### src/rtl/ar_pkg.sv
// ar_pkg: shared widths and the display page formatter for the ARINC
// display sequencer.
//   ADR_W  : ARINC label/address width
//   DAT_W  : ARINC data field width
//   DISP_W : width of one display page (4 hex digits)
//   fmt_page() builds either the header page {adr, 0, dat[22:16]} or the
//   low page dat[15:0] of one channel.
package ar_pkg;

  localparam int ADR_W  = 8;
  localparam int DAT_W  = 23;
  localparam int DISP_W = 16;

  function automatic logic [DISP_W-1:0] fmt_page(
    input logic             low,
    input logic [ADR_W-1:0] adr,
    input logic [DAT_W-1:0] dat
  );
    logic [DISP_W-1:0] r;
    if (low) r = dat[15:0];
    else     r = {adr, 1'b0, dat[22:16]};
    return r;
  endfunction

endpackage

### src/rtl/ar_page_timer.sv
// ar_page_timer: free-running page period counter.
//   clk, rst_n : clock, async active-low reset
//   EN         : count enable; while low the count is held at 0
//   CLR        : synchronous clear to 0 (manual step restarts the period)
//   TICK       : one-cycle pulse while the count sits at PAGE_TICKS-1 and
//                EN is high; the count wraps to 0 on that edge
module ar_page_timer #(
  parameter int PAGE_TICKS = 50_000_000
) (
  input  logic clk,
  input  logic rst_n,
  input  logic EN,
  input  logic CLR,
  output logic TICK
);

  localparam int CW = $clog2(PAGE_TICKS);

  logic [CW-1:0] cnt_q;
  logic          term;

  assign term = (cnt_q == CW'(PAGE_TICKS - 1));
  assign TICK = EN & term;

  // NOTE: state registers use non-blocking assignments so every flop samples
  // the pre-edge values, independent of block evaluation order.
  always_ff @(posedge clk or negedge rst_n) begin
    if (!rst_n)                 cnt_q <= '0;
    else if (CLR || !EN || term) cnt_q <= '0;
    else                        cnt_q <= cnt_q + CW'(1);
  end

endmodule

### src/rtl/ar_disp_seq.sv
// ar_disp_seq: display page sequencer for NCH ARINC channels.
//   clk, rst_n : clock, async active-low reset
//   CH_ADR     : per-channel address, channel c at [8c+7:8c]
//   CH_DAT     : per-channel data, channel c at [23c+22:23c]
//   CH_STB     : per-channel capture strobe (one cycle)
//   AUTO       : level, timed page advance enabled
//   STEP       : one-cycle manual page advance (also restarts the period)
//   FREEZE     : level, strobes are dropped while high
//   DISPL      : registered contents of the current page
//   PAGE       : registered page index, 0..2*NCH-1
//   FRESH      : channel captured a word whose header page is not yet shown
module ar_disp_seq
  import ar_pkg::*;
#(
  parameter int  NCH        = 2,
  parameter int  PAGE_TICKS = 50_000_000,
  localparam int PW         = ($clog2(2 * NCH) < 1) ? 1 : $clog2(2 * NCH)
) (
  input  logic                 clk,
  input  logic                 rst_n,
  input  logic [NCH*ADR_W-1:0] CH_ADR,
  input  logic [NCH*DAT_W-1:0] CH_DAT,
  input  logic [NCH-1:0]       CH_STB,
  input  logic                 AUTO,
  input  logic                 STEP,
  input  logic                 FREEZE,
  output logic [DISP_W-1:0]    DISPL,
  output logic [PW-1:0]        PAGE,
  output logic [NCH-1:0]       FRESH
);

  localparam int NP = 2 * NCH;

  logic [ADR_W-1:0]  adr_q [NCH];
  logic [DAT_W-1:0]  dat_q [NCH];
  logic [NCH-1:0]    cap;
  logic              tick;
  logic              advance;
  logic [NCH-1:0]    fresh_d;
  logic [DISP_W-1:0] displ_d;

  ar_page_timer #(.PAGE_TICKS(PAGE_TICKS)) u_timer (
    .clk   (clk),
    .rst_n (rst_n),
    .EN    (AUTO),
    .CLR   (STEP),
    .TICK  (tick)
  );

  // Step and timer expiry in the same cycle merge into a single advance.
  assign advance = STEP | tick;
  assign cap     = CH_STB & {NCH{~FREEZE}};

  // NOTE: the snapshot array is reset because its contents are visible on
  // DISPL straight after reset; a pure storage array would not need it.
  always_ff @(posedge clk or negedge rst_n) begin
    if (!rst_n) begin
      for (int c = 0; c < NCH; c++) begin
        adr_q[c] <= '0;
        dat_q[c] <= '0;
      end
    end else begin
      for (int c = 0; c < NCH; c++) begin
        if (cap[c]) begin
          adr_q[c] <= CH_ADR[ADR_W*c +: ADR_W];
          dat_q[c] <= CH_DAT[DAT_W*c +: DAT_W];
        end
      end
    end
  end

  always_ff @(posedge clk or negedge rst_n) begin
    if (!rst_n)       PAGE <= '0;
    else if (advance) PAGE <= (PAGE == PW'(NP - 1)) ? '0 : PAGE + PW'(1);
  end

  // NOTE: every always_comb output gets a default first, so no path can
  // leave it unassigned and infer a latch.
  always_comb begin
    fresh_d = FRESH;
    displ_d = '0;
    for (int c = 0; c < NCH; c++) begin
      // A capture takes priority over the header-page clear.
      if (cap[c])                    fresh_d[c] = 1'b1;
      else if (PAGE == PW'(2 * c))   fresh_d[c] = 1'b0;

      if (PAGE == PW'(2 * c))     displ_d = fmt_page(1'b0, adr_q[c], dat_q[c]);
      if (PAGE == PW'(2 * c + 1)) displ_d = fmt_page(1'b1, adr_q[c], dat_q[c]);
    end
  end

  always_ff @(posedge clk or negedge rst_n) begin
    if (!rst_n) begin
      FRESH <= '0;
      DISPL <= '0;
    end else begin
      FRESH <= fresh_d;
      DISPL <= displ_d;
    end
  end

endmodule
### config.mk
export PLATFORM = ihp-sg13g2
export DESIGN_NAME = ar_disp_seq
export DESIGN_NICKNAME = d
export VERILOG_FILES = /design/src/rtl/ar_pkg.sv /design/src/rtl/ar_page_timer.sv /design/src/rtl/ar_disp_seq.sv
export SDC_FILE = /design/constraint.sdc
export NUM_CORES = 1
export LEC_CHECK = 0
export ABC_AREA = 1
export ABC_CLOCK_PERIOD_IN_PS = 4400
export BUFFER_PORTS_ARGS = -buffer_cell sg13g2_buf_2
export CORE_MARGIN = 35
export CORE_UTILIZATION = 55
export CTS_CLUSTER_DIAMETER = 100
export DETAILED_ROUTE_END_ITERATION = 8
export PLACE_DENSITY_LB_ADDON = 0.08
export SLEW_MARGIN = 10
export SYNTH_ARGS = -nofsm -noshare
export SYNTH_HDL_FRONTEND = slang
export SYNTH_SLANG_ARGS = --single-unit
### constraint.sdc
create_clock -name clk -period 4.4 [get_ports clk]
set_input_delay 0.66 -clock clk [delete_from_list [all_inputs] [get_ports clk]]
set_output_delay 0.66 -clock clk [all_outputs]
set_load 0.01 [all_outputs]
### ihp-sg13g2_excerpts/config.mk
# From ihp-sg13g2/config.mk (excerpt)
# A value set with ?= is a default, which the design's own settings replace.
export DONT_USE_CELLS += \
sg13g2_lgcp_1 \
sg13g2_sighold \
sg13g2_slgcp_1 \
sg13g2_dfrbp_2
export IO_PLACER_V ?= Metal2
export IO_PLACER_H ?= Metal3
export CORE_MARGIN ?= 17.5
export PLACE_DENSITY ?= 0.65
export MIN_ROUTING_LAYER    ?= Metal2
export MAX_ROUTING_LAYER    ?= Metal5
### ihp-sg13g2_excerpts/tech.lef
# From ihp-sg13g2/lef/sg13g2_tech.lef (excerpt)
LAYER Metal2
  TYPE ROUTING ;
  DIRECTION VERTICAL ;
  PITCH 0.48 ;
  WIDTH 0.20 ;
END Metal2
LAYER Metal3
  TYPE ROUTING ;
  DIRECTION HORIZONTAL ;
  PITCH 0.42 ;
  WIDTH 0.20 ;
END Metal3
LAYER Metal4
  TYPE ROUTING ;
  DIRECTION VERTICAL ;
  PITCH 0.48 ;
  WIDTH 0.20 ;
END Metal4
LAYER Metal5
  TYPE ROUTING ;
  DIRECTION HORIZONTAL ;
  PITCH 0.42 ;
  WIDTH 0.20 ;
END Metal5
# From ihp-sg13g2/lef/sg13g2_stdcell.lef (excerpt)
SITE CoreSite
  CLASS CORE ;
  SIZE 0.48 BY 3.78 ;
END CoreSite
### ihp-sg13g2_excerpts/setRC.tcl
# From ihp-sg13g2/setRC.tcl (excerpt)
# kohm/um and pF/um, for estimates until the routed wires are extracted.
set_layer_rc -layer Metal2 -resistance 2.53519E-03 -capacitance 1.69121E-04
set_layer_rc -layer Metal3 -resistance 1.54329E-03 -capacitance 1.82832E-04
set_layer_rc -layer Metal4 -resistance 6.31424E-04 -capacitance 1.66454E-04
set_layer_rc -layer Metal5 -resistance 6.84051E-04 -capacitance 8.57431E-05
set_wire_rc -signal -resistance 2.07259E-03 -capacitance 1.73072E-04
set_wire_rc -clock -resistance 2.48603E-03 -capacitance 1.44812E-04
### ihp-sg13g2_excerpts/cells.lib
/* Parts of the Liberty data used for synthesis and timing (excerpt, values as in the source).
   Cells: for some kinds of gate, the type with the most instances after synthesis (run 1). It also
   covers part of the worst setup path after layout (run 1). Some of that path's arcs have their
   delay table, in full. Further tables are examples, with their first few index points only.
   Everything else is left out. */
/* ihp-sg13g2/lib/sg13g2_stdcell_typ_1p20V_25C.lib */
library (sg13g2_stdcell_typ_1p20V_25C) {
  delay_model : table_lookup;
  capacitive_load_unit (1,pf);
  leakage_power_unit : "1pW";
  time_unit : "1ns";
  voltage_unit : "1V";
  nom_temperature : 25;
  nom_voltage : 1.2;
  operating_conditions (sg13g2_stdcell_typ_1p20V_25C) {
    process : 1;
    temperature : 25;
    voltage : 1.2;
  }
  power_lut_template (POWER_7x7ds1) {
    variable_1 : input_transition_time;
    variable_2 : total_output_net_capacitance;
  }
  lu_table_template (TIMING_DELAY_7x7ds1) {
    variable_1 : input_net_transition;
    variable_2 : total_output_net_capacitance;
  }
  power_lut_template (passive_POWER_7x1ds1) {
    variable_1 : input_transition_time;
  }
  cell (sg13g2_a22oi_1) {
    area : 10.8486;
    cell_leakage_power : 138.865;
    pin (Y) {
      direction : "output";
      function : "!((A1*A2)+(B1*B2))";
    }
    pin (A1) {
      direction : "input";
      capacitance : 0.00310361;
    }
    pin (A2) {
      direction : "input";
      capacitance : 0.00309569;
    }
    pin (B1) {
      direction : "input";
      capacitance : 0.00303787;
    }
    pin (B2) {
      direction : "input";
      capacitance : 0.00301539;
    }
  }
  cell (sg13g2_dfrbpq_1) {
    area : 48.9888;
    cell_leakage_power : 510.516;
    pin (Q) {
      direction : "output";
      function : "IQ";
    }
    pin (CLK) {
      direction : "input";
      capacitance : 0.00276968;
      internal_power () {
        rise_power (passive_POWER_7x1ds1) {
          index_1 ("0.0186, 0.0966");
          values ( \
            "0.0110468, 0.0106605" \
          );
        }
      }
    }
    pin (D) {
      direction : "input";
      capacitance : 0.00141962;
    }
    pin (RESET_B) {
      direction : "input";
      capacitance : 0.00508666;
    }
    ff (IQ,IQN) {
      clear : "RESET_B'";
      clocked_on : "CLK";
      next_state : "D";
    }
  }
  cell (sg13g2_mux2_1) {
    area : 18.144;
    cell_leakage_power : 246.339;
    pin (X) {
      direction : "output";
      function : "(!S*A0)+(S*A1)";
      internal_power () {
        related_pin : "S";
        rise_power (POWER_7x7ds1) {
          index_1 ("0.0186, 0.0966");
          index_2 ("0.001, 0.0234");
          values ( \
            "0.00907677, 0.00945737", \
            "0.00898543, 0.00934673" \
          );
        }
      }
    }
    pin (A0) {
      direction : "input";
      capacitance : 0.00278055;
    }
    pin (A1) {
      direction : "input";
      capacitance : 0.00288461;
    }
    pin (S) {
      direction : "input";
      capacitance : 0.00505031;
    }
  }
  cell (sg13g2_nand4_1) {
    area : 10.8864;
    pin (Y) {
      direction : "output";
      function : "!(A*B*C*D)";
      timing () {
        related_pin : "A";
        timing_sense : negative_unate;
        timing_type : combinational;
        cell_fall (TIMING_DELAY_7x7ds1) {
          index_1 ("0.0186, 0.0966, 0.174, 0.3294, 0.6408, 1.263, 2.5074");
          index_2 ("0.001, 0.0234, 0.039, 0.0648, 0.108, 0.18, 0.3");
          values ( \
            "0.0571422, 0.23621, 0.358715, 0.560983, 0.899797, 1.46363, 2.40448", \
            "0.0832838, 0.269501, 0.392465, 0.595222, 0.934148, 1.49842, 2.43911", \
            "0.101703, 0.302745, 0.426483, 0.629321, 0.968394, 1.53301, 2.47339", \
            "0.128065, 0.362824, 0.492718, 0.69756, 1.03638, 1.60097, 2.54196", \
            "0.166688, 0.458366, 0.607765, 0.829731, 1.17673, 1.74079, 2.68016", \
            "0.222943, 0.598115, 0.783269, 1.04512, 1.43144, 2.02012, 2.9652", \
            "0.306275, 0.798252, 1.03454, 1.36326, 1.83016, 2.50546, 3.51282" \
          );
        }
      }
    }
    pin (A) {
      direction : "input";
      capacitance : 0.00287103;
    }
    pin (B) {
      direction : "input";
      capacitance : 0.00301034;
    }
    pin (C) {
      direction : "input";
      capacitance : 0.00302907;
    }
    pin (D) {
      direction : "input";
      capacitance : 0.00299934;
    }
  }
  cell (sg13g2_nor2_1) {
    area : 7.2576;
    cell_leakage_power : 82.9235;
    pin (Y) {
      direction : "output";
      function : "!(A+B)";
    }
    pin (A) {
      direction : "input";
      capacitance : 0.00304068;
    }
    pin (B) {
      direction : "input";
      capacitance : 0.00291906;
    }
  }
  cell (sg13g2_nor3_2) {
    area : 16.3296;
    pin (Y) {
      direction : "output";
      function : "!(A+B+C)";
      timing () {
        related_pin : "C";
        timing_sense : negative_unate;
        timing_type : combinational;
        cell_rise (TIMING_DELAY_7x7ds1) {
          index_1 ("0.0186, 0.0966, 0.174, 0.3294, 0.6408, 1.263, 2.5074");
          index_2 ("0.001, 0.0468, 0.078, 0.1296, 0.216, 0.36, 0.6");
          values ( \
            "0.0462979, 0.253526, 0.390759, 0.617562, 0.997037, 1.62928, 2.68308", \
            "0.0695274, 0.282839, 0.420789, 0.648393, 1.02916, 1.66096, 2.71514", \
            "0.0837911, 0.313448, 0.451341, 0.678827, 1.05892, 1.69223, 2.74592", \
            "0.103388, 0.372808, 0.514885, 0.74282, 1.1224, 1.75539, 2.80949", \
            "0.131708, 0.469908, 0.631673, 0.872589, 1.25616, 1.88833, 2.94145", \
            "0.171893, 0.606864, 0.806901, 1.08925, 1.50625, 2.1514, 3.20189", \
            "0.229713, 0.794729, 1.05377, 1.40776, 1.91268, 2.63493, 3.73142" \
          );
        }
      }
    }
    pin (A) {
      direction : "input";
      capacitance : 0.00575969;
    }
    pin (B) {
      direction : "input";
      capacitance : 0.0057518;
    }
    pin (C) {
      direction : "input";
      capacitance : 0.00557185;
    }
  }
}
### Use of the excerpt's cells after synthesis (run 1)

Instances and area
* dfrbpq_1: number 108, area of all instances 5290.8 um^2
* mux2_1: number 61, area of all instances 1106.8 um^2
* nor2_1: number 32, area of all instances 232.2 um^2
* a22oi_1: number 30, area of all instances 325.5 um^2
* nor3_2: number 4, area of all instances 65.3 um^2
* nand4_1: number 4, area of all instances 43.5 um^2
* types not in the excerpt (15): number 123, area of all instances 972.5 um^2
* all cells: number 362, area of all instances 8036.7 um^2

### Worst setup path after layout (run 1), arc by arc

Extracted parasitics: loads include the wires, and delays are computed at the effective capacitance, not at the whole load.

* kind: register -> register
* launch clock arrival: 0.3351 ns

Arcs
* dfrbpq_1: pins CLK -> Q, edge in and out rise -> rise, input wire delay 0.0000 ns, slew at the input 0.0351 ns, output load 0.0145 pF, cell delay 0.2037 ns, output arrival 0.5388 ns
* nand2_2: pins A -> Y, edge in and out rise -> fall, input wire delay 0.0001 ns, slew at the input 0.0674 ns, output load 0.0143 pF, cell delay 0.0738 ns, output arrival 0.6127 ns
* nor3_2: pins C -> Y, edge in and out fall -> rise, input wire delay 0.0002 ns, slew at the input 0.0599 ns, output load 0.0158 pF, cell delay 0.1266 ns, output arrival 0.7395 ns
* nand4_1: pins A -> Y, edge in and out rise -> fall, input wire delay 0.0002 ns, slew at the input 0.1332 ns, output load 0.0202 pF, cell delay 0.2573 ns, output arrival 0.9969 ns
* nor3_2: pins C -> Y, edge in and out fall -> rise, input wire delay 0.0001 ns, slew at the input 0.2544 ns, output load 0.0164 pF, cell delay 0.1779 ns, output arrival 1.1749 ns
* nand4_1: pins A -> Y, edge in and out rise -> fall, input wire delay 0.0002 ns, slew at the input 0.1613 ns, output load 0.0151 pF, cell delay 0.2238 ns, output arrival 1.3989 ns
* nor3_2: pins C -> Y, edge in and out fall -> rise, input wire delay 0.0002 ns, slew at the input 0.2069 ns, output load 0.0164 pF, cell delay 0.1681 ns, output arrival 1.5672 ns
* nand3_1: pins A -> Y, edge in and out rise -> fall, input wire delay 0.0002 ns, slew at the input 0.1551 ns, output load 0.0255 pF, cell delay 0.2561 ns, output arrival 1.8235 ns
* nor3_2: pins C -> Y, edge in and out fall -> rise, input wire delay 0.0003 ns, slew at the input 0.2342 ns, output load 0.0193 pF, cell delay 0.1894 ns, output arrival 2.0132 ns
* nand2_2: pins A -> Y, edge in and out rise -> fall, input wire delay 0.0002 ns, slew at the input 0.1754 ns, output load 0.0106 pF, cell delay 0.0912 ns, output arrival 2.1046 ns
* nand2_2: pins A -> Y, edge in and out fall -> rise, input wire delay 0.0001 ns, slew at the input 0.0667 ns, output load 0.0034 pF, cell delay 0.0361 ns, output arrival 2.1408 ns
* nor2b_2: pins B_N -> Y, edge in and out rise -> rise, input wire delay 0.0000 ns, slew at the input 0.0268 ns, output load 0.0019 pF, cell delay 0.0851 ns, output arrival 2.2259 ns

* data arrival time: 2.2259 ns
* data required time: 4.6129 ns
* setup slack: 2.3870 ns

==> summary by stage, run 1 <==
Global route
The global-route wire length before repair is 22,400 microns. The initial antenna violation count is 0. Summed over all layers, the global routing overflow is 0. The pin count of the biggest net entering global routing is 17.

For this run, the total global-route usage over all layers was measured as 5.55%. The via count of the first global-routing pass is 3,236.

Routing
The detailed-route DRC error count is 0. The routed layout has 2,969 vias. The final routed wirelength across all metal layers is 15,100 microns. The ratio of routed vias to standard cells is 6.05. The iteration count of the initial detailed-routing pass is 4. The detail route stage leaves a number of antenna-violating nets equal to 0. After detailed routing, the average wire length per cell comes to 30.8 microns. The violation count after the first detailed-route iteration is 118.

STA
Static timing analysis puts the maximum clock frequency at 497 MHz. The final setup violation count is 0. Setup repair after global routing left no endpoint under its margin. Clock skew on the completed layout was measured at 0.00933 ns. The number of endpoints with negative hold slack in the final report came to 0. The worst path needs 2.01 ns of the cycle, external delays included.

The worst-case headroom to the max-slew limit is 89.4%. The number of pins exceeding their max-slew limit in the final report is 0. The total negative setup slack is 0 ns. The number of max-fanout violations in the final report is 1. For the pin with the worst max-slew slack, the measured transition is 0.267 ns. Dividing the final minimum period by the clock period gives 45.8%.

Clock network
CTS saw 108 sinks. The number of buffers inserted by hold repair at cts is 0. The post-CTS repair timing setup buffer count is 0.

The clock insertion delay at the later pin of the skew report is 0.34 ns. The longest clock path from root to sink contains 2 buffers. The clock slew at the register clock pins of the worst setup and hold paths is 0.04 ns. The number of H-tree levels is 4. TritonCTS built the clock tree. The tree is rooted in a sg13g2_buf_4. The number of gates given a new drive strength after cts is 0. TritonCTS created 17 clock buffers.

Floorplan
The die is 191 microns wide. The area of the core region is 0.0141 sq mm. The total number of tap cells is 0. In this run the count of I/O pins placed on the die edge is 89.

The count of standard-cell rows is 31. The die is 191 microns tall. The area of the die is 0.0364 sq mm. For this configuration, the core starts out at a cell density of 56.9%.

Hold path
In this run the worst hold path is classified as flip-flop to flip-flop. Counting instances, the worst hold path has a depth of 1.

Cells and area
The fraction of final layout cells sized beyond drive strength 1 is 23.6%. The finished cells cover 0.00939 sq mm. The area growth from synthesis to layout is 16.9%.

The number of inserted diodes is 0. The final non-filler cell total is 491. At the end of the flow, the number of nets in the layout was 558.

Place
The number of cells after detailed placement is 470. The count of buffers from port buffering is 88. The final HPWL from detailed placement is 12,200 microns. The final RePlAce weighted congestion is 0.528. The placed instances occupy a cell area of 0.00898 sq mm.

Logic synthesis
The cell area after synthesis is 0.00804 sq mm. In this run the biggest area consumer among cell types represents 65.8% of the synthesized area. After synthesis the netlist holds a flip-flop and latch count of 108. The number of different library cells used by synthesis comes to 21.

Ranked by total cell area, the synthesized netlist is headed by sg13g2_dfrbpq_1, sg13g2_mux2_1, sg13g2_a22oi_1. The most used flip-flop cell after synthesis is sg13g2_dfrbpq_1. The synthesized design spends more area on one cell type than any other, namely sg13g2_dfrbpq_1. The gate count of the mapped netlist is 362.

Sorting the synthesized cells by how often they occur yields sg13g2_dfrbpq_1, sg13g2_mux2_1, sg13g2_nor2_1. After synthesis, flip-flops and latches occupy 65.8% of the total area. The number of nets handed over by synthesis was 431.

The number of warnings printed during yosys synthesis is 1. The most frequently used cell type in the post-synthesis netlist is sg13g2_dfrbpq_1. The synthesized area per cell is 22.2 sq um.

Worst setup path
The number of cells on the worst reg-to-reg path is 11. For the worst setup path, the data required time is 4.61 ns. The register-to-register setup slack is 2.39 ns. The critical path is of the flip-flop to flip-flop type. The top fanout value on the critical path is 5. In this design, the stage delay of the slowest critical-path cell is 0.26 ns. The master of the slowest instance on the critical path is sg13g2_nand4_1. STA classifies the critical path startpoint as a flip-flop. The endpoint kind of the worst setup timing path is a flip-flop. In this design, the critical path's most frequently occurring cell is sg13g2_nor3_2. Walking the worst path, the cells encountered are nand2_2 > nor3_2 > nand4_1 > nor3_2 > nand4_1 > nor3_2 > nand3_1 > nor3_2 > nand2_2 > nand2_2 > nor2b_2. The data arrival time of the worst path is 2.23 ns.

Pwr
IR analysis of the VDD net gives a maximum drop of 3170 uV. Power comes to 2.44 mW. The total power divided by cell area is 260 mW/mm^2. In this run the static leakage power is 358 nW.

Run status
The final reports fail on fanout limit. The run finished, with violations left.

Run
Across the run, the number of max-cap violations was 0.
## state kept, by name (all words and copies together), names as in the netlist
register	count
DISPL	16
dat_q	46
PAGE	2
FRESH	2
u_timer.cnt_q	26
adr_q	16
## logic make-up after synthesis
kind of cell / share of synthesized area [%]
AND/OR/NAND/NOR: 11.8
flip-flops: 65.8
multiplexers: 13.8
buffers and inverters: 3.16
AO/OA/AOI/OAI: 5.22
XOR/XNOR: 0.181
## worst max-delay path: cells and delay by family (launching register included)
kind	cells	cell delay, ns
DFF	1	0.20
and+or+nand+nor	11	1.70
## routing by layer
metal | part of all wire, % | wire (microns) | GRT usage (%) | up-vias
Metal5 | 0.013 | 2 | 0 | -
Metal4 | 1.1 | 165 | 0 | 2
Metal3 | 44 | 6660 | 9.07 | 27
Metal2 | 55 | 8300 | 13.6 | 1345
Metal1 | - | - | - | 1595
## placed cells by master, fill, tap and decap left out, types with 3 or more instances in the layout
cell type and count:
sg13g2_buf_2 88, sg13g2_nand2_1 28, sg13g2_o21ai_1 7, sg13g2_nand4_1 4, sg13g2_dfrbpq_1 108, sg13g2_nor3_2 4
sg13g2_inv_1 32, sg13g2_nand3_1 3, sg13g2_nor2_1 32, sg13g2_nor3_1 25, sg13g2_mux2_1 61, sg13g2_nor2b_1 4
sg13g2_buf_8 16, sg13g2_nand2_2 4, sg13g2_a22oi_1 30, sg13g2_buf_1 33
## final cells by class
class	instances	area [sq um]
multi-input combinational	212	2490
fill	646	4720
timing repair buffer	121	1040
sequential	108	5290
clock buffer	17	392
clock inverter	4	21.8
inverter	29	160
## worst paths after layout
check | to | start
worst min register to register | u_timer.cnt_q[0]$_DFF_PN0_ | u_timer.cnt_q[0]$_DFF_PN0_
max in group asynchronous | dat_q[10]$_DFFE_PN0P_ | rst_n
min in group asynchronous | dat_q[2]$_DFFE_PN0P_ | rst_n
worst max register to register | u_timer.cnt_q[25]$_DFF_PN0_ | u_timer.cnt_q[0]$_DFF_PN0_
worst max-delay path | u_timer.cnt_q[25]$_DFF_PN0_ | u_timer.cnt_q[0]$_DFF_PN0_
worst min-delay path | u_timer.cnt_q[0]$_DFF_PN0_ | u_timer.cnt_q[0]$_DFF_PN0_
## stage by stage
stage / worst slack, ns / util, % / hold WS (ns)
after floorplan: 2.73 / - / 0.258
after global placement: 2.51 / 63.6 / 0.268
after detailed placement: 2.45 / 63.6 / 0.281
after CTS: 2.42 / 66.5 / 0.292
after global routing: 2.19 / 66.5 / 0.309
final: 2.39 / 66.5 / 0.287
## report_power, final
group          internal, mW  total (mW)  switching, mW
Sequential             1.54        1.59         0.0486
Clock                 0.277       0.499          0.222
Combinational         0.161       0.356          0.194
Note: power is estimated with default switching activity, not from simulation.
==> run 2, diff against run 1 <==
ABC_CLOCK_PERIOD_IN_PS = 1920   (was 4400)
clock period = 1.92 ns   (was 4.4 ns; I/O delays follow)
==> run 2 against run 1 <==
Against the previous run:
- the run still ends with fanout limit unresolved
- die area is the same
- non-clock buffer count increased by 14
- register-to-register slack lost 2.3 ns
- power increased by 130%
- count of clock-buffer cells in the layout unchanged
- critical endpoint is now u_timer.cnt_q[20]$_DFF_PN0_
- worst setup slack worse by 2.3 ns
==> summary by stage, run 2 (same netlist as run 1, synthesis figures left out) <==
Run status
The final reports fail on fanout limit. The run finished, with violations left.

STA
The number of max-fanout violations in the final report came to 1. The worst hold slack across all endpoints is 0.136 ns. The final cycle utilization of the critical path is 93.7%.

The final critical path time including I/O delays and setup is 1.80 ns. The final setup violation count is 0. The highest attainable clock frequency is 556 MHz.

The number of endpoints with negative hold slack in the final report is 0. For the final database, setup skew stands at 0.00434 ns. At the pin with the least slew margin, the transition time is 0.290 ns.

The number of pins exceeding their max-slew limit in the final report is 0. The worst-case headroom to the max-slew limit is 88.4%.

Cells and area
The end-of-flow core utilization is 67.3%. Leaving out fill and tap cells, the most frequent cell in the layout is sg13g2_dfrbpq_1. The area occupied by registers is 0.00529 sq mm. The register with the most flip-flops in the layout has 46 of them. The number of inserted diodes is 0. Relative to the synthesized area, the layout overhead comes to 18.2%. In the final layout, the multi-input gates occupy 0.00249 sq mm. Leaving out fill and tap cells, the most frequent cells in the layout are sg13g2_dfrbpq_1, sg13g2_buf_2, sg13g2_mux2_1, sg13g2_buf_1. The fraction of final layout cells sized beyond drive strength 1 is 23.4%.

The most flop-heavy register is dat_q. The largest registers in the layout are dat_q (46), u_timer.cnt_q (26). The final net count is 572. The number of fill cells in the layout is 646.

Worst setup path
The most critical setup path has its endpoint at u_timer.cnt_q[20]$_DFF_PN0_. The top fanout value on the critical path is 4. Tracing the worst setup path back leads to its startpoint at u_timer.cnt_q[0]$_DFF_PN0_. The kind of start point of the critical path is a flip-flop. The data arrival time of the worst path is 2.01 ns.

The endpoint identified for the worst register-to-register timing path is u_timer.cnt_q[20]$_DFF_PN0_. Across all register-to-register paths, the minimum setup slack is 0.12 ns. STA puts the critical path data required time at 2.13 ns. The endpoint kind of the worst setup timing path is a flip-flop.

The worst setup path is of the flip-flop to flip-flop kind. For the worst flop-to-flop path, the logic depth is 12. The startpoint of the most critical register-to-register path is u_timer.cnt_q[0]$_DFF_PN0_.

Place
The final HPWL from detailed placement is 12,300 microns. At the end of routability-driven placement, the weighted congestion stood at 0.530. Input and output buffers added on the ports amount to 88.

Routing
The detailed-route DRC error count is 0. Dividing the detail-routed wire length by the instance count gives 30.3 microns. The count of antenna-violating nets left after detailed routing is 0. The detailed router put a total of 8340 microns of wire on Metal2. The violation count after the first detailed-route iteration is 99.

The sum of Metal3 wire segment lengths after detailed routing is 6730 microns. The ratio of routed vias to standard cells is 5.90. The length of routed Metal4 wiring is 223 microns.

The final routed wirelength across all metal layers is 15,300 microns. The iteration count of the initial detailed-routing pass is 4. The total via count in the routed design is 2,982.

Hold path
The type of the worst min-delay path is input pin to flip-flop.

Global route
The pin count of the biggest net entering global routing is 17. The total overflow left after global routing is 0. The first global-routing pass estimated 22,500 microns of wire. The via count of the first global-routing pass is 3,148.

In the global route stage, overall resource usage came out at 5.62%. The initial antenna violation count was 0.

Pwr
IR analysis of the VDD net gives a maximum drop of 9600 uV. The analysis attributes to net switching a power of 1.06 mW. In this run, flip-flops and latches consume 65.1% of the power. Dividing total power by cell area gives a power density of 590 mW/mm^2. In this run, the clock network consumes 20.4% of the power.

The analysis attributes to cell leakage a power of 350 nW. The combinational cell fraction of total power is 14.5%. The internal power contribution is 4.54 mW.

Net switching is 19.0% of the power.

Clock network
Counting the buffers created by CTS gives 17. TritonCTS built the clock tree. Clock tree synthesis found a total of 108 sinks.

Counting along the longest clock path gives a buffer depth of 2. After clock tree synthesis, the clock-pin slew on the worst setup and hold paths is 0.04 ns. The root buffer cell is sg13g2_buf_4. The number of H-tree levels is 4. The clock insertion delay at the later pin of the skew report is 0.34 ns. In this run, post-CTS hold repair placed 0 buffers.

Floorplan
The die is 191 microns wide. The initial core utilization is 56.9%. The area of the die is 0.0364 sq mm. The count of standard-cell rows is 31.

89 I/O pins were placed. The floorplan step defined a core boundary enclosing 0.0141 sq mm. The floorplan die height is 191 microns. The design received a total of 0 well taps at floorplan.

Run
Across the run, the number of max-cap violations was 0.
==> run 2: area by class of cell <==
class                      instances  share of cell area [%]
sequential                       108                    55.7
clock inverter                     4                   0.229
clock buffer                      17                    4.13
timing repair buffer             135                    12.0
inverter                          29                    1.68
multi-input combinational        212                    26.2
==> run 2: stage by stage <==
stage               power (mW)  setup TNS, ns  area, sq um  setup slack, ns  instances
global route              5.82        -0.0169         9500          -0.0131        505
floorplan                 4.07              0         8040            0.245        362
CTS                       5.65              0         9450            0.176        499
detailed placement        4.51              0         9040            0.192        478
global placement          4.50              0         9040            0.258        478
finish                    5.60              0         9500            0.120        505
==> run 2: worst min path at each step <==
stage | start | endpoint | slack [ns] | cells past startpoint
after floorplan | u_timer.cnt_q[0]$_DFF_PN0_ | u_timer.cnt_q[0]$_DFF_PN0_ | 0.26 | 1
after global placement | u_timer.cnt_q[0]$_DFF_PN0_ | u_timer.cnt_q[0]$_DFF_PN0_ | 0.27 | 1
after detailed placement | u_timer.cnt_q[0]$_DFF_PN0_ | u_timer.cnt_q[0]$_DFF_PN0_ | 0.28 | 1
after CTS | CH_DAT[15] | dat_q[38]$_DFFE_PN0P_ | 0.12 | 2
after global routing | CH_ADR[6] | adr_q[14]$_DFFE_PN0P_ | 0.1 | 2
final | CH_ADR[4] | adr_q[12]$_DFFE_PN0P_ | 0.14 | 2
==> run 2: worst max-delay path: stages (launching register included) <==
cell	delay [ns]
sg13g2_dfrbpq_1	0.20
sg13g2_nand2_2	0.08
sg13g2_nor3_2	0.14
sg13g2_nand4_1	0.17
sg13g2_nor3_2	0.16
sg13g2_nand4_1	0.21
sg13g2_nor3_2	0.14
sg13g2_nand3_1	0.09
sg13g2_buf_2	0.11
sg13g2_buf_1	0.10
sg13g2_nor3_1	0.14
sg13g2_nor2_1	0.07
sg13g2_nor3_1	0.07
==> run 2: power groups by stage <==
stage                     clock network (mW)  logic, mW  registers (mW)
after floorplan                            0      0.385            3.69
after global placement                     0      0.824            3.67
after detailed placement                   0      0.833            3.68
after CTS                               1.17      0.836            3.65
after global routing                    1.24      0.909            3.67
final                                   1.14      0.814            3.64
==> run 2: layer usage <==
metal	track usage [%]	vias up	share of wire [%]
Metal2	13.9	1315	55
Metal4	0	0	1.5
Metal1	-	1626	-
Metal3	9.10	41	44
Metal5	0	-	0
==> run 2: what timing repair did <==
item	4_1_cts	5_1_grt
setup endpoints to repair	0	1
endpoints found under the hold margin	0	0
setup buffers	0	6
gates resized for setup	0	1
==> run 3, diff against run 2 <==
ABC_CLOCK_PERIOD_IN_PS = 1900   (was 1920)
PLACE_DENSITY = 0.82   (was not set)
PLACE_DENSITY_LB_ADDON = not set   (was 0.08)
clock period = 1.9 ns   (was 1.92 ns; I/O delays follow)
==> run 3 against run 2 <==
Against the previous run:
- the run still ends with fanout limit unresolved
- via count increased by 7.8%
- critical endpoint is now u_timer.cnt_q[25]$_DFF_PN0_
- register-to-register slack about the same
- hold slack gained 0.0029 ns
- non-clock buffer count grew 12
- critical path type unchanged
- global-route usage rose by 0.29 points
- largest power group unchanged
- routed wire length increased by 6.6%
==> summary by stage, run 3 (same netlist as run 1, synthesis figures left out) <==
Place
The count of buffers from port buffering is 88. The wire-length estimate of the detail-placed layout is 13,000 microns. At the end of routability-driven placement, the weighted congestion stood at 0.545.

STA
The final critical path time including I/O delays and setup is 1.78 ns. After layout, the worst path uses 93.7% of the clock period. The number of endpoints with negative hold slack in the final report is 0. The number of pins exceeding their max-slew limit in the final report came to 0. The number of max-fanout violations in the final report is 1. Setup violations remaining at the end of the flow were counted as 0.

The worst-case headroom to the max-slew limit is 85.7%. In the final timing run, aggregate negative setup slack is 0 ns. The highest attainable clock frequency is 562 MHz. The worst hold slack across all endpoints is 0.139 ns. The transition at the pin with the smallest max-transition slack is 0.357 ns. Clock skew on the completed layout was measured at 0.00973 ns.

Global route
Global routing used 5.92% of the available tracks. The initial antenna violation count was 0. After global routing the overflow that remains totals 0. The first global-routing pass estimated 24,000 microns of wire. The via count of the first global-routing pass is 3,304. Entering global routing, the biggest net connects 17 pins.

Routing
The violation count after the first detailed-route iteration is 162. The length of routed Metal4 wiring is 433 microns. After detailed routing, the total wire length is 16,300 microns. After detailed routing, the average wire length per cell comes to 31.5 microns. The first detailed-routing pass ran for 4 iterations. In the final routing, the length of wire on Metal2 measures 8750 microns. The sum of Metal3 wire segment lengths after detailed routing is 7060 microns. The total via count in the routed design is 3,216. Using the TritonRoute via totals, the vias-per-cell ratio works out to 6.22. The detailed-route DRC error count is 0. Once detail routing completed, the nets flagged for antenna violations numbered 0.

Cells and area
The number of inserted diodes is 0. From synthesis to final layout, the design area changed by 19.3%. In the final layout, the registers with the most flip-flops are dat_q (46), u_timer.cnt_q (26).

After the last flow step, the layout net total stands at 584. The library cells used most frequently in the layout, excluding fill and tap cells, are sg13g2_dfrbpq_1, sg13g2_buf_2, sg13g2_mux2_1, sg13g2_buf_1. The fraction of final layout cells sized beyond drive strength 1 is 22.8%. The flip-flop count of the largest register after layout is 46. The most flop-heavy register is dat_q.

The most frequent standard cell in the layout excluding fill and tap cells is sg13g2_dfrbpq_1.

Clock network
The number of H-tree levels is 4. The clock sink count is 108. Clock-pin slew was measured on the worst setup and hold paths at 0.04 ns. The TritonCTS clock tree is built. The root buffer cell is sg13g2_buf_4. The clock insertion delay at the later pin of the skew report is 0.34 ns. Buffers inserted to repair hold after CTS numbered 0. The maximum buffer depth of the clock tree is 2. The number of clock buffers added by TritonCTS is 17.

Worst setup path
The required arrival time at the worst endpoint is 2.11 ns. The delay of the slowest cell on the worst path is 0.20 ns. The critical path is of the flip-flop to flip-flop type. Traced cell by cell, the critical path runs through nand2_2 > nor3_2 > nand4_1 > nor3_2 > nand4_1 > nor3_2 > nand3_1 > buf_4 > nor3_2 > nand2_2 > nand2_2 > nor2b_2. The cell with the most instances on the worst path is sg13g2_nor3_2. The data arrival time of the worst path is 1.99 ns. The critical path runs through a total of 12 cells. The kind of start point of the critical path is a flip-flop.

The endpoint kind of the worst setup timing path is a flip-flop. The cell family contributing the most delay on the critical path is simple AND/OR/NAND/NOR gates. Of all nets on the critical path, the largest fanout is 4. The slowest stage of the critical path belongs to the cell sg13g2_dfrbpq_1.

The number of cells traversed by the worst register-to-register path is 12. The number of buffers and inverters on the critical path is 1.

Floorplan
The initialized floorplan defines 31 standard-cell rows. The core region is 0.0141 sq mm. The die covers 0.0364 sq mm.

The die extent in x is 191 microns. The design received a total of 0 well taps at floorplan. The initial core utilization is 56.9%. The number of ports placed on the die boundary is 89. The floorplan die height is 191 microns.

Pwr
IR analysis of the VDD net gives a maximum drop of 8130 uV. The leakage power is 355 nW. The total power divided by cell area is 595 mW/mm^2.

Hold path
The min-delay analysis places its worst path in the category input pin to flip-flop. Counting instances, the worst hold path has a depth of 2.

Run status
The flow ran to the end, but the final reports show violations. The checks that failed: fanout limit.

Run
The max-cap check violation count is 0.
[run 3: cell count changes in the layout (fill, tap and decap cells not counted)]
cell / before / now
sg13g2_buf_4: 1 / 2
sg13g2_buf_2: 90 / 89
sg13g2_buf_1: 45 / 57
[run 3: layout make-up]
cell class	count	area, sq um
timing repair buffer	147	1240
inverter	29	160
multi-input combinational	212	2490
sequential	108	5290
fill	602	4530
clock buffer	17	392
clock inverter	4	21.8
[run 3: repair_timing]
item / 4_1_cts / 5_1_grt
gates resized for setup: 0 / 0
setup buffers: 0 / 13
setup endpoints to repair: 0 / 7
[run 3: power by group]
part | switching, mW | internal, mW
Clock | 0.515 | 0.641
Sequential | 0.125 | 3.57
Combinational | 0.477 | 0.384
[run 3: path summary, 6_finish.rpt]
| kind | from | end | slack (ns) |
|---|---|---|---|
| max in group asynchronous | rst_n | dat_q[9]$_DFFE_PN0P_ | 1.13 |
| min in group asynchronous | rst_n | DISPL[5]$_DFF_PN0_ | 0.21 |
| hold reg to reg | u_timer.cnt_q[0]$_DFF_PN0_ | u_timer.cnt_q[0]$_DFF_PN0_ | 0.29 |
| setup / recovery | u_timer.cnt_q[0]$_DFF_PN0_ | u_timer.cnt_q[25]$_DFF_PN0_ | 0.12 |
| hold / removal | CH_DAT[0] | dat_q[23]$_DFFE_PN0P_ | 0.14 |
| setup reg to reg | u_timer.cnt_q[0]$_DFF_PN0_ | u_timer.cnt_q[25]$_DFF_PN0_ | 0.12 |
[run 3: through the flow]
step / setup slack [ns] / instances / util (%) / total power, mW / cell area (sq um)
final: 0.120 / 517 / 67.9 / 5.71 / 9590
after global routing: -0.0478 / 517 / 67.9 / 5.93 / 9590
after CTS: 0.0756 / 504 / 67.2 / 5.75 / 9490
after detailed placement: 0.0881 / 483 / 64.3 / 4.59 / 9080
after global placement: 0.168 / 483 / 64.3 / 4.56 / 9080
after floorplan: 0.225 / 362 / - / 4.12 / 8040
[run 3: metal layers]
metal | up-vias | part of all wire, % | global-route usage (%)
Metal2 | 1467 | 54 | 14.7
Metal4 | 5 | 2.7 | 0
Metal3 | 88 | 43 | 9.49
Metal1 | 1656 | - | -
Metal5 | - | 0.28 | 0
